**src/rtl/dma_channel_program_regs_if.sv**
```systemverilog
// CPU I/O programming bus for the DMA channel base registers (8237-style strobes).
interface dma_channel_program_regs_if;
    logic       CS_n;
    logic       IOW_n;
    logic       IOR_n;
    logic [3:0] A;
    logic [7:0] db_in;
    logic [7:0] db_out;
    logic       db_oe;

    modport master (
        output CS_n, IOW_n, IOR_n, A, db_in,
        input  db_out, db_oe
    );

    modport slave (
        input  CS_n, IOW_n, IOR_n, A, db_in,
        output db_out, db_oe
    );
endinterface

```
**src/rtl/dma_channel_program_regs.sv**
```systemverilog
// CPU-side base address / word count programming for a 4-channel DMA with byte-pointer flip-flop.
// Optional readback path enabled by defining DMA_PROG_READBACK_EN.
module dma_channel_program_regs #(
    parameter int unsigned NUM_CH   = 4,
    parameter logic [15:0] RST_ADDR = 16'h0000,
    parameter logic [15:0] RST_WORD = 16'h0000
) (
    input  logic                        clk,
    input  logic                        rst_n,
    dma_channel_program_regs_if.slave   io_cpu,
    input  logic [1:0]                  ch_select,
    input  logic [15:0]                 cur_address,
    input  logic [15:0]                 cur_word,
    output logic [15:0]                 base_address,
    output logic [15:0]                 base_word,
    output logic                        load_strobe,
    output logic [1:0]                  load_ch
);

    localparam int unsigned CH_W = 2;

    logic [15:0]     r_base_addr [NUM_CH];
    logic [15:0]     r_base_word [NUM_CH];
    logic            r_ff;
    logic            r_iow_q;
    logic            r_ior_q;
    logic            r_load_pend;
    logic [CH_W-1:0] r_load_ch_pend;

    logic            w_wr;
    logic            w_rd_toggle;
    logic [CH_W-1:0] w_ch;

    assign w_ch = io_cpu.A[2:1];

    // Falling-edge detect; simultaneous read and write strobes cancel each other.
    assign w_wr = !io_cpu.CS_n && !io_cpu.IOW_n && r_iow_q && io_cpu.IOR_n;

    assign base_address = r_base_addr[ch_select];
    assign base_word    = r_base_word[ch_select];

`ifdef DMA_PROG_READBACK_EN
    logic       w_rd;
    logic [15:0] w_rd_word;
    logic [7:0]  w_rd_byte;
    logic [7:0]  r_db_out;
    logic        r_db_oe;

    assign w_rd        = !io_cpu.CS_n && !io_cpu.IOR_n && r_ior_q && io_cpu.IOW_n;
    assign w_rd_toggle = w_rd && !io_cpu.A[3];

    // Live buffer counters only belong to the serviced channel; others read back their base.
    always_comb begin
        w_rd_word = 16'h0000;
        w_rd_byte = 8'h00;
        if (w_ch == ch_select) begin
            w_rd_word = io_cpu.A[0] ? cur_word : cur_address;
        end else begin
            w_rd_word = io_cpu.A[0] ? r_base_word[w_ch] : r_base_addr[w_ch];
        end
        if (!io_cpu.A[3]) begin
            w_rd_byte = r_ff ? w_rd_word[15:8] : w_rd_word[7:0];
        end
    end

    always_ff @(posedge clk or negedge rst_n) begin
        if (!rst_n) begin
            r_db_out <= 8'h00;
            r_db_oe  <= 1'b0;
        end else begin
            if (w_rd) begin
                r_db_out <= w_rd_byte;
            end
            r_db_oe <= w_rd || (r_db_oe && !io_cpu.CS_n && !io_cpu.IOR_n);
        end
    end

    assign io_cpu.db_out = r_db_out;
    assign io_cpu.db_oe  = r_db_oe;
`else
    logic w_unused_readback;

    assign w_rd_toggle       = 1'b0;
    assign w_unused_readback = ^{cur_address, cur_word};
    assign io_cpu.db_out     = 8'h00;
    assign io_cpu.db_oe      = 1'b0;
`endif

    // Register file, byte pointer and load strobe pipeline.
    always_ff @(posedge clk or negedge rst_n) begin
        if (!rst_n) begin
            for (int unsigned i = 0; i < NUM_CH; i++) begin
                r_base_addr[CH_W'(i)] <= RST_ADDR;
                r_base_word[CH_W'(i)] <= RST_WORD;
            end
            r_ff           <= 1'b0;
            r_iow_q        <= 1'b1;
            r_ior_q        <= 1'b1;
            r_load_pend    <= 1'b0;
            r_load_ch_pend <= '0;
            load_strobe    <= 1'b0;
            load_ch        <= '0;
        end else begin
            r_iow_q     <= io_cpu.IOW_n;
            r_ior_q     <= io_cpu.IOR_n;
            r_load_pend <= 1'b0;
            load_strobe <= r_load_pend;
            if (r_load_pend) begin
                load_ch <= r_load_ch_pend;
            end
            if (w_wr) begin
                if (!io_cpu.A[3]) begin
                    case ({io_cpu.A[0], r_ff})
                        2'b00: r_base_addr[w_ch][7:0]  <= io_cpu.db_in;
                        2'b01: r_base_addr[w_ch][15:8] <= io_cpu.db_in;
                        2'b10: r_base_word[w_ch][7:0]  <= io_cpu.db_in;
                        default: begin
                            r_base_word[w_ch][15:8] <= io_cpu.db_in;
                            r_load_pend             <= 1'b1;
                            r_load_ch_pend          <= w_ch;
                        end
                    endcase
                    r_ff <= ~r_ff;
                end else if (io_cpu.A == 4'hC) begin
                    r_ff <= 1'b0;
                end else if (io_cpu.A == 4'hD) begin
                    for (int unsigned i = 0; i < NUM_CH; i++) begin
                        r_base_addr[CH_W'(i)] <= RST_ADDR;
                        r_base_word[CH_W'(i)] <= RST_WORD;
                    end
                    r_ff <= 1'b0;
                end
            end else if (w_rd_toggle) begin
                r_ff <= ~r_ff;
            end
        end
    end

endmodule

```
**src/flat_wrapper.sv**
```systemverilog
// flat-port wrapper written by rule: the top's interface ports become plain ports
module dma_channel_program_regs_flat 
#(
    parameter int unsigned NUM_CH   = 4,
    parameter logic [15:0] RST_ADDR = 16'h0000,
    parameter logic [15:0] RST_WORD = 16'h0000
)
  (clk, rst_n, ch_select, cur_address, cur_word, base_address, base_word, load_strobe, load_ch, io_cpu_CS_n, io_cpu_IOW_n, io_cpu_IOR_n, io_cpu_A, io_cpu_db_in, io_cpu_db_out, io_cpu_db_oe);
  dma_channel_program_regs_if io_cpu_i ();
  input  logic clk;
  input  logic rst_n;
  input  logic [1:0] ch_select;
  input  logic [15:0] cur_address;
  input  logic [15:0] cur_word;
  output logic [15:0] base_address;
  output logic [15:0] base_word;
  output logic load_strobe;
  output logic [1:0] load_ch;
  input wire logic [$bits(io_cpu_i.CS_n)-1:0] io_cpu_CS_n;
  input wire logic [$bits(io_cpu_i.IOW_n)-1:0] io_cpu_IOW_n;
  input wire logic [$bits(io_cpu_i.IOR_n)-1:0] io_cpu_IOR_n;
  input wire logic [$bits(io_cpu_i.A)-1:0] io_cpu_A;
  input wire logic [$bits(io_cpu_i.db_in)-1:0] io_cpu_db_in;
  output wire logic [$bits(io_cpu_i.db_out)-1:0] io_cpu_db_out;
  output wire logic [$bits(io_cpu_i.db_oe)-1:0] io_cpu_db_oe;
  assign io_cpu_i.CS_n = io_cpu_CS_n;
  assign io_cpu_i.IOW_n = io_cpu_IOW_n;
  assign io_cpu_i.IOR_n = io_cpu_IOR_n;
  assign io_cpu_i.A = io_cpu_A;
  assign io_cpu_i.db_in = io_cpu_db_in;
  assign io_cpu_db_out = io_cpu_i.db_out;
  assign io_cpu_db_oe = io_cpu_i.db_oe;
  dma_channel_program_regs #(.NUM_CH(NUM_CH), .RST_ADDR(RST_ADDR), .RST_WORD(RST_WORD)) u_core (.clk(clk), .rst_n(rst_n), .io_cpu(io_cpu_i), .ch_select(ch_select), .cur_address(cur_address), .cur_word(cur_word), .base_address(base_address), .base_word(base_word), .load_strobe(load_strobe), .load_ch(load_ch));
endmodule
```
**config.mk**
```make
export PLATFORM = asap7
export DESIGN_NAME = dma_channel_program_regs_flat
export DESIGN_NICKNAME = d
export VERILOG_FILES = /design/src/rtl/dma_channel_program_regs_if.sv /design/src/rtl/dma_channel_program_regs.sv /design/src/flat_wrapper.sv
export SDC_FILE = /design/constraint.sdc
export NUM_CORES = 1
export LEC_CHECK = 0
export ABC_AREA = 0
export BUFFER_PORTS_ARGS = -buffer_cell BUFx2_ASAP7_75t_R
export CORE_ASPECT_RATIO = 1.5
export CORE_MARGIN = 1
export CORE_UTILIZATION = 55
export CORNER = TC
export DETAILED_ROUTE_END_ITERATION = 16
export GPL_ROUTABILITY_DRIVEN = 0
export PLACE_DENSITY = 0.84
export SYNTH_ARGS = -nofsm -noshare
export SYNTH_HDL_FRONTEND = slang
export SYNTH_SLANG_ARGS = --single-unit
```
**constraint.sdc**
```tcl
# times in ps, capacitances in fF
create_clock -name clk -period 359 [get_ports clk]
set_clock_uncertainty 15 [all_clocks]
set_input_delay 89.75 -clock clk [delete_from_list [all_inputs] [get_ports clk]]
set_output_delay 89.75 -clock clk [all_outputs]
set_load 3 [all_outputs]
```
# == Word-level counts from Yosys, hierarchy flattened ==
# Index checks and enable logic that the tools add are counted.
# totals
ff_bits,136
in_bits,51
out_inout_bits,44
wordCells,71
# op_classes
n_lt_le_gt_ge,3
eq_ne,8
muxes,27
bitwise,5
reduce_logical,14
# ops
cell,count
64-bit bitwise mux,4
64-bit 2-to-1 mux,4
64-bit one-hot mux with 2 select lines,2
16-bit 2-to-1 mux,5
16-bit binary-select mux with 2-bit select,2
16-bit demux with 2-bit select,2
4-bit equality test (second input constant),2
8-bit 2-to-1 mux,1
4-bit AND reduction,2
1-bit 2-to-1 mux,7
3-bit greater-or-equal comparator (second input constant),2
2-bit inverter with 3-bit output,2
1-bit logical AND,4
2-bit by 1-bit inequality test with 1-bit output (second input constant),2
3-bit by 1-bit < comparator with 1-bit output (second input constant),1
3-bit by 1-bit inequality test with 1-bit output (second input constant),1
1-bit inverter,3
3-bit AND reduction,1
3-bit nonzero test,1
3-bit OR reduction,1
2-bit by 1-bit equality test with 1-bit output (second input constant),1
2-bit equality test (second input constant),1
1-bit logical NOT,2
2-bit logical NOT,1
3 further kinds,3

# == Depth between registers and ports, before layout ==
# Gate-level depths: netlist (run 1).
# depth
ltp_word,8
mapped_depth,6
depth_no_buf,4

# == Least setup slack after synthesis (run 1) ==
# No wires, ideal clock.
# synth_timing
path_type,input-to-output
start,input ch_select[1]
end,output base_address[10]
t_arrival_ps,233.9
path_slack_ps,20.4
stages,5
path_buffers,2
cell_sequence,BUFx2 -> BUFx2 -> NAND2x1 -> OA211x2 -> AO21x1
# synth_between
elab_chain_cells,4
# synth_rtl
item,line_no,source
from (decl),flat_wrapper.sv:12,input logic [1:0] ch_select;
2-bit inverter with 3-bit output (implied by the code),dma_channel_program_regs.sv:39,assign base_address = r_base_addr[ch_select];
16-bit binary-select mux with 2-bit select,dma_channel_program_regs.sv:39,
16-bit 2-to-1 mux (implied by the code) (2 in a row),dma_channel_program_regs.sv:39,
to (decl),flat_wrapper.sv:15,output logic [15:0] base_address;
# Every way passes these cells. The select of a mux whose other input is x is not followed.

# == Worst setup path in the final report (run 1) ==
# layout_timing
start,input ch_select[0]
end,output base_address[7]
# The elaborated chain is that of the path after synthesis.

==> results.toml, run 1 <==
[critical_path]
path_buf_inv = 4
path_cells = "BUFx2 -> INVx1 -> BUFx6f -> OA211x2 -> AO21x1 -> BUFx2"
worst_path_max_delay_cell = "OA211x2"
crit_arrival_ps = 249
crit_top_cell = "BUFx2"
crit_required_ps = 254
start_kind = "input port"
critPathKind = "in2out"
reg2reg_slack_ps = 43
slowest_delay_ps = 50
cp_top_family = "compound AO/OA/AOI/OAI gates"
critical_path.max_fanout = 25
endpoint_kind = "output pin"

[run_status]
status = "finished clean"

[sta]
fin_ws_ps = 4.979
slew_headroom_pct = 61.61
rsz0062_at_grt = "true"
fmax_mhz = 2825
finalHoldViolCount = 0
fin_crit_ps = 354.0
setup_viol = 0
fin_crit_sh_pct = 98.61
slew_viol_final = 0
tightest_slew_ps = 122.9

[power_and_ir_drop]
finalPower_mw = 1.135
clockPowerShare_pct = 39.8
ir_worst_vdd_mv = 3.268
p_int_mw = 0.7642
p_seq_share_pct = 36.1
p_per_area_mw_per_mm2 = 8422
swShare_pct = 32.67
switching_power_mw = 0.3709
combPwrFrac_pct = 24.1
p_leak_nw = 94.65

[cells_and_area]
area_growth_pct = 16.54
fin_area_sq_um = 134.8
drive_gt1_share_pct = 23.46
n_antenna_cell = 0
fin_util_pct = 65.24
nets = 1112
instances_no_fill = 1204

[grt]
grt_remaining_overflow = 0
track_usage_pct = 12.11
grt_pass1_vias = 7867
grt_max_degree = 55
grt_pass1_wl_um = 4168

[clock_tree]
htreeDepth = 4
cts_tree = "built"
cts.sinks = 136
cts_buffers = 17
cts_buffer_depth = 2
clockRootBuffer = "BUFx4"
clk_pin_slew_ps = 15
clk_latency_ps = 85

[drt]
wl_per_cell_um = 2.283
vias = 9167
antenna_left = 0
dr.pass1.iters = 5
wirelength_um = 2749
drt_iter0_markers = 345
via_per_inst = 7.614
post-route-drc-count = 0

[synthesis]
ys_ff_latch = 136
yosys.area.top_type = "DFFASRHQNx1"
avgSynthCellArea_sq_um = 0.1329
synthTopCellsByArea = "DFFASRHQNx1 (45%), AO21x1 (8.2%), INVx1 (5.5%)"
seq_area_frac_synth_pct = 44.57
yosys-top-cells-count = "INVx1 (145), DFFASRHQNx1 (136), AO21x1 (109)"
yosysMostFrequentCell = "INVx1"
synth_top_area_share_pct = 44.57
yosysUniqueCellTypes = 28
async_reset_ff_share_pct = 100.0
synthFlopType = "DFFASRHQNx1"
synthCells = 870
syn_area_sq_um = 115.7
ys_warn_count = 1

[placed_design]
hpwl_um = 1989
dpl_worst_slack_ps = 0.6948
port_buffers = 53
place_area_sq_um = 128.5
place_inst = 1166

[floorplanning]
ios = 95
start_util_pct = 55.98
die_h_um = 19.76
placementRows = 65
design.die.area_sq_um = 273.5
die_width_um = 13.84
coreArea_sq_um = 206.6

[flow_run]
drv_cap = 0

[hold_path]
worstHoldPathType = "in2reg"
flip-flops by register name (all words and copies together), names as in the netlist:
name                   count
u_core.r_base_addr        64
u_core.r_base_word        64
u_core.load_ch             2
u_core.r_load_ch_pend      2
u_core.load_strobe         1
u_core.r_ff                1
u_core.r_iow_q             1
u_core.r_load_pend         1
path summary, 6_finish.rpt:
kind / start / end / depth (start not counted)
setup / recovery: ch_select[0] / base_address[7] / 6
hold / removal: io_cpu_IOW_n / u_core.r_iow_q / 2
setup reg to reg: u_core.r_ff / u_core.r_base_addr[3] / 4
hold reg to reg: u_core.r_base_addr[11] / u_core.r_base_addr[11] / 1
max in group asynchronous: rst_n / u_core.r_base_addr[49] / 3
min in group asynchronous: rst_n / u_core.r_base_addr[59] / 2
cell type report:
cell class	count	area, sq um
multi-input combinational	515	52.21
fill	1060	71.81
tie	145	6.342
timing repair buffer	101	9.287
tap	130	3.791
inverter	145	6.342
clock buffer	24	4.549
clock inverter	8	0.7144
sequential	136	51.55
kinds of logic (layout without fill, tap and decap cells):
group,count (synthesis),in the layout,share of synthesized area [%]
buffers and inverters,217,278,10.21
other,2,145,0.07563
AOI/OAI and AO/OA,294,294,27.29
DFF,136,136,44.57
and+or+nand+nor,221,221,17.85
power by group through the flow:
stage	combinational, mW	clock (mW)	sequential, mW
6_report	0.273	0.452	0.410
4_1_cts	0.266	0.453	0.410
3_5_place_dp	0.264	0	0.417
5_1_grt	0.286	0.468	0.412
2_1_floorplan	0.213	0	0.410
3_3_place_gp	0.262	0	0.415
per-stage QoR:
| stage | hold WS, ps | TNS [ps] |
|---|---|---|
| after detailed placement | 43.80 | 0 |
| final | 15.66 | 0 |
| after global routing | 12.91 | -1.834 |
| after global placement | 42.96 | 0 |
| after floorplan | 41.81 | 0 |
| after CTS | 0.9631 | 0 |
worst reg2reg max path, delay by kind of cell (launching register included):
family	cells	stage delay, ps
AOI/OAI and AO/OA	2	78
buffers and inverters	1	45
DFF	1	92
and+or+nand+nor	1	65
per-layer routing:
layer | global-route usage [%] | vias up | wire, um | part of all wire (%)
M4 | 2.520 | 106 | 378 | 14
M6 | 0 | 0 | 0 | 0
M7 | 0 | - | 0 | 0
M3 | 26.97 | 876 | 1488 | 54
M1 | - | 3290 | - | -
M2 | 25.63 | 4895 | 774 | 28
M5 | 3.652 | 0 | 108 | 3.9
cells in the final DEF (no fill, tap or decap), drive strengths merged, types with 5 or more instances in the layout:
cell type,n
INV,153
DFFASRHQN,136
TIEHI,136
BUF,125
AO21,109
OA21,60
NAND2,49
AND3,42
AO221,40
OA211,32
NOR2,29
AND4,24
AND2,21
AND5,17
AO32,17
OR3,17
AOI21,14
OAI21,12
OR5,10
AO22,9
TIELO,9
OR4,6
OR2,5
what timing repair did:
item	in CTS	in global routing
setup endpoints to repair	0	25
endpoints found under the hold margin	1	2
setup buffers	0	1
gates resized for setup	0	12
hold buffers	1	1
No activity file was read; power rests on OpenSTA's default activity.
==> run 2, diff against run 1 <==
PLACE_DENSITY = 0.77   (was 0.84)
SKIP_CTS_REPAIR_TIMING = 1   (was default)
==> run 2 against run 1 <==
Against the previous run: count of clock-buffer cells in the layout rose by 2; wire length rose by 2.5%; hold slack got worse by 11 ps; sequential share of layout area fell by 0.12 points; core utilization rose by 0.20 points; cell area rose by 0.31%; global-route usage rose by 0.38 points; critical path depth did not move; critical path type unchanged.
==> results.toml, run 2 (synthesis gave the netlist of run 1 again) <==
[floorplanning]
die_h_um = 19.76
design.die.area_sq_um = 273.5
start_util_pct = 55.98
ios = 95
placementRows = 65
coreArea_sq_um = 206.6
die_width_um = 13.84

[power_and_ir_drop]
p_per_area_mw_per_mm2 = 8330
ir_worst_vdd_mv = 2.524
p_leak_nw = 95.36
finalPower_mw = 1.126

[sta]
fin_setup_tns_ps = 0
fin_crit_sh_pct = 99.15
slew_viol_final = 0
slew_headroom_pct = 50.75
tightest_slew_ps = 157.6
hold_ws_ps = 4.404
rsz0062_at_grt = "false"
finalHoldViolCount = 0
fmax_mhz = 2809
setup_viol = 0
fin_crit_ps = 356.0

[clock_tree]
cts_buffer_depth = 2
htreeDepth = 4
cts_buffers = 17
cts_tree = "built"
clockRootBuffer = "BUFx4"
cts.sinks = 136
clk_latency_ps = 86
clk_pin_slew_ps = 15

[grt]
track_usage_pct = 12.48
grt_remaining_overflow = 0
grt_pass1_wl_um = 4245
grt_pass1_vias = 7977
grt_max_degree = 55

[cells_and_area]
fill_cells = 1155
reg.largest.list = "u_core.r_base_addr x64, u_core.r_base_word x64"
n_antenna_cell = 0
drive_gt1_share_pct = 23.68
layout_commonest_cell = "INVx1"
instances_no_fill = 1207
layout_common_cells = "INVx1 (145), DFFASRHQNx1 (136), TIEHIx1 (136)"
area_growth_pct = 16.90
nets = 1117

[drt]
via_per_inst = 7.558
vias = 9123
wl_per_cell_um = 2.336
post-route-drc-count = 0
dr.pass1.iters = 4
antenna_left = 0
wirelength_um = 2819
drt_iter0_markers = 249

[hold_path]
worstHoldPathType = "in2async"

[critical_path]
path_buf_inv = 4
endpoint_kind = "output pin"
crit_arrival_ps = 251
r2r-start = "u_core.r_ff"
cp_top_family = "buffers and inverters"
cp-startpoint = "ch_select[0]"
crit_required_ps = 254
r2r_end = "u_core.r_base_addr[2]"
critPathKind = "in2out"
crit_top_cell = "BUFx2"
critical_path.max_fanout = 32
start_kind = "input port"
slowest_delay_ps = 47
worst_path_max_delay_cell = "OA211x2"
path_cells = "BUFx2 -> INVx1 -> BUFx6f -> OA211x2 -> AO21x1 -> BUFx2"
r2r_cells = 4
reg2reg_slack_ps = 41

[placed_design]
place_inst = 1173
hpwl_um = 2060
port_buffers = 53

[flow_run]
drv_cap = 0

[run_status]
status = "finished clean"
run 2: changes by cell type in the layout (fill, tap and decap cells not counted), moves of 3 or more:
cell,change
INVx3,-3
BUFx3,+5
BUFx8,-3
BUFx2,+3
run 2: through the flow:
step	worst slack, ps	cell area [sq um]	utilization, %
2_1_floorplan	20.39	121.9	-
3_3_place_gp	-5.674	129.1	62.48
3_5_place_dp	-4.816	129.1	62.48
4_1_cts	-5.017	134.1	64.91
5_1_grt	0.1591	135.2	65.45
6_report	3.035	135.2	65.45
run 2: report_power, final:
part	switching (mW)	internal, mW
clock network	0.174	0.267
registers	0.0296	0.380
logic	0.158	0.118
run 2: cell type report:
| type | instances | area, sq um | share of cell area, % |
|---|---|---|---|
| clock buffer | 26 | 4.651 | 3.440 |
| clock inverter | 4 | 0.3791 | 0.2804 |
| inverter | 145 | 6.342 | 4.691 |
| multi-input combinational | 515 | 52.21 | 38.61 |
| sequential | 136 | 51.55 | 38.13 |
| tap | 130 | 3.791 | 2.804 |
| tie | 145 | 6.342 | 4.691 |
| timing repair buffer | 106 | 9.944 | 7.354 |
run 2: worst register-to-register path, delay by kind of cell (launching register included):
family	cells	stage delay (ps)
buffers and inverters	1	45
DFF	1	93
AOI/OAI and AO/OA	2	78
and+or+nand+nor	1	64
run 2: metal layers:
metal	GRT usage, %	wire [um]	share of wire, %	vias up
M1	-	-	-	3298
M2	25.92	842	30	4993
M3	28.53	1564	55	759
M4	3.009	348	12	73
M5	2.916	64	2.3	0
M6	0	0	0	0
M7	0	0	0	-
run 2: worst max-delay path by stage:
stage	slack, ps	endpoint	cells after the start
floorplan	20	base_address[10]	5
global placement	-6	base_address[6]	6
detailed placement	-5	base_address[6]	6
CTS	-5	base_address[6]	6
global route	0.2	base_address[14]	4
finish	3	base_word[8]	6
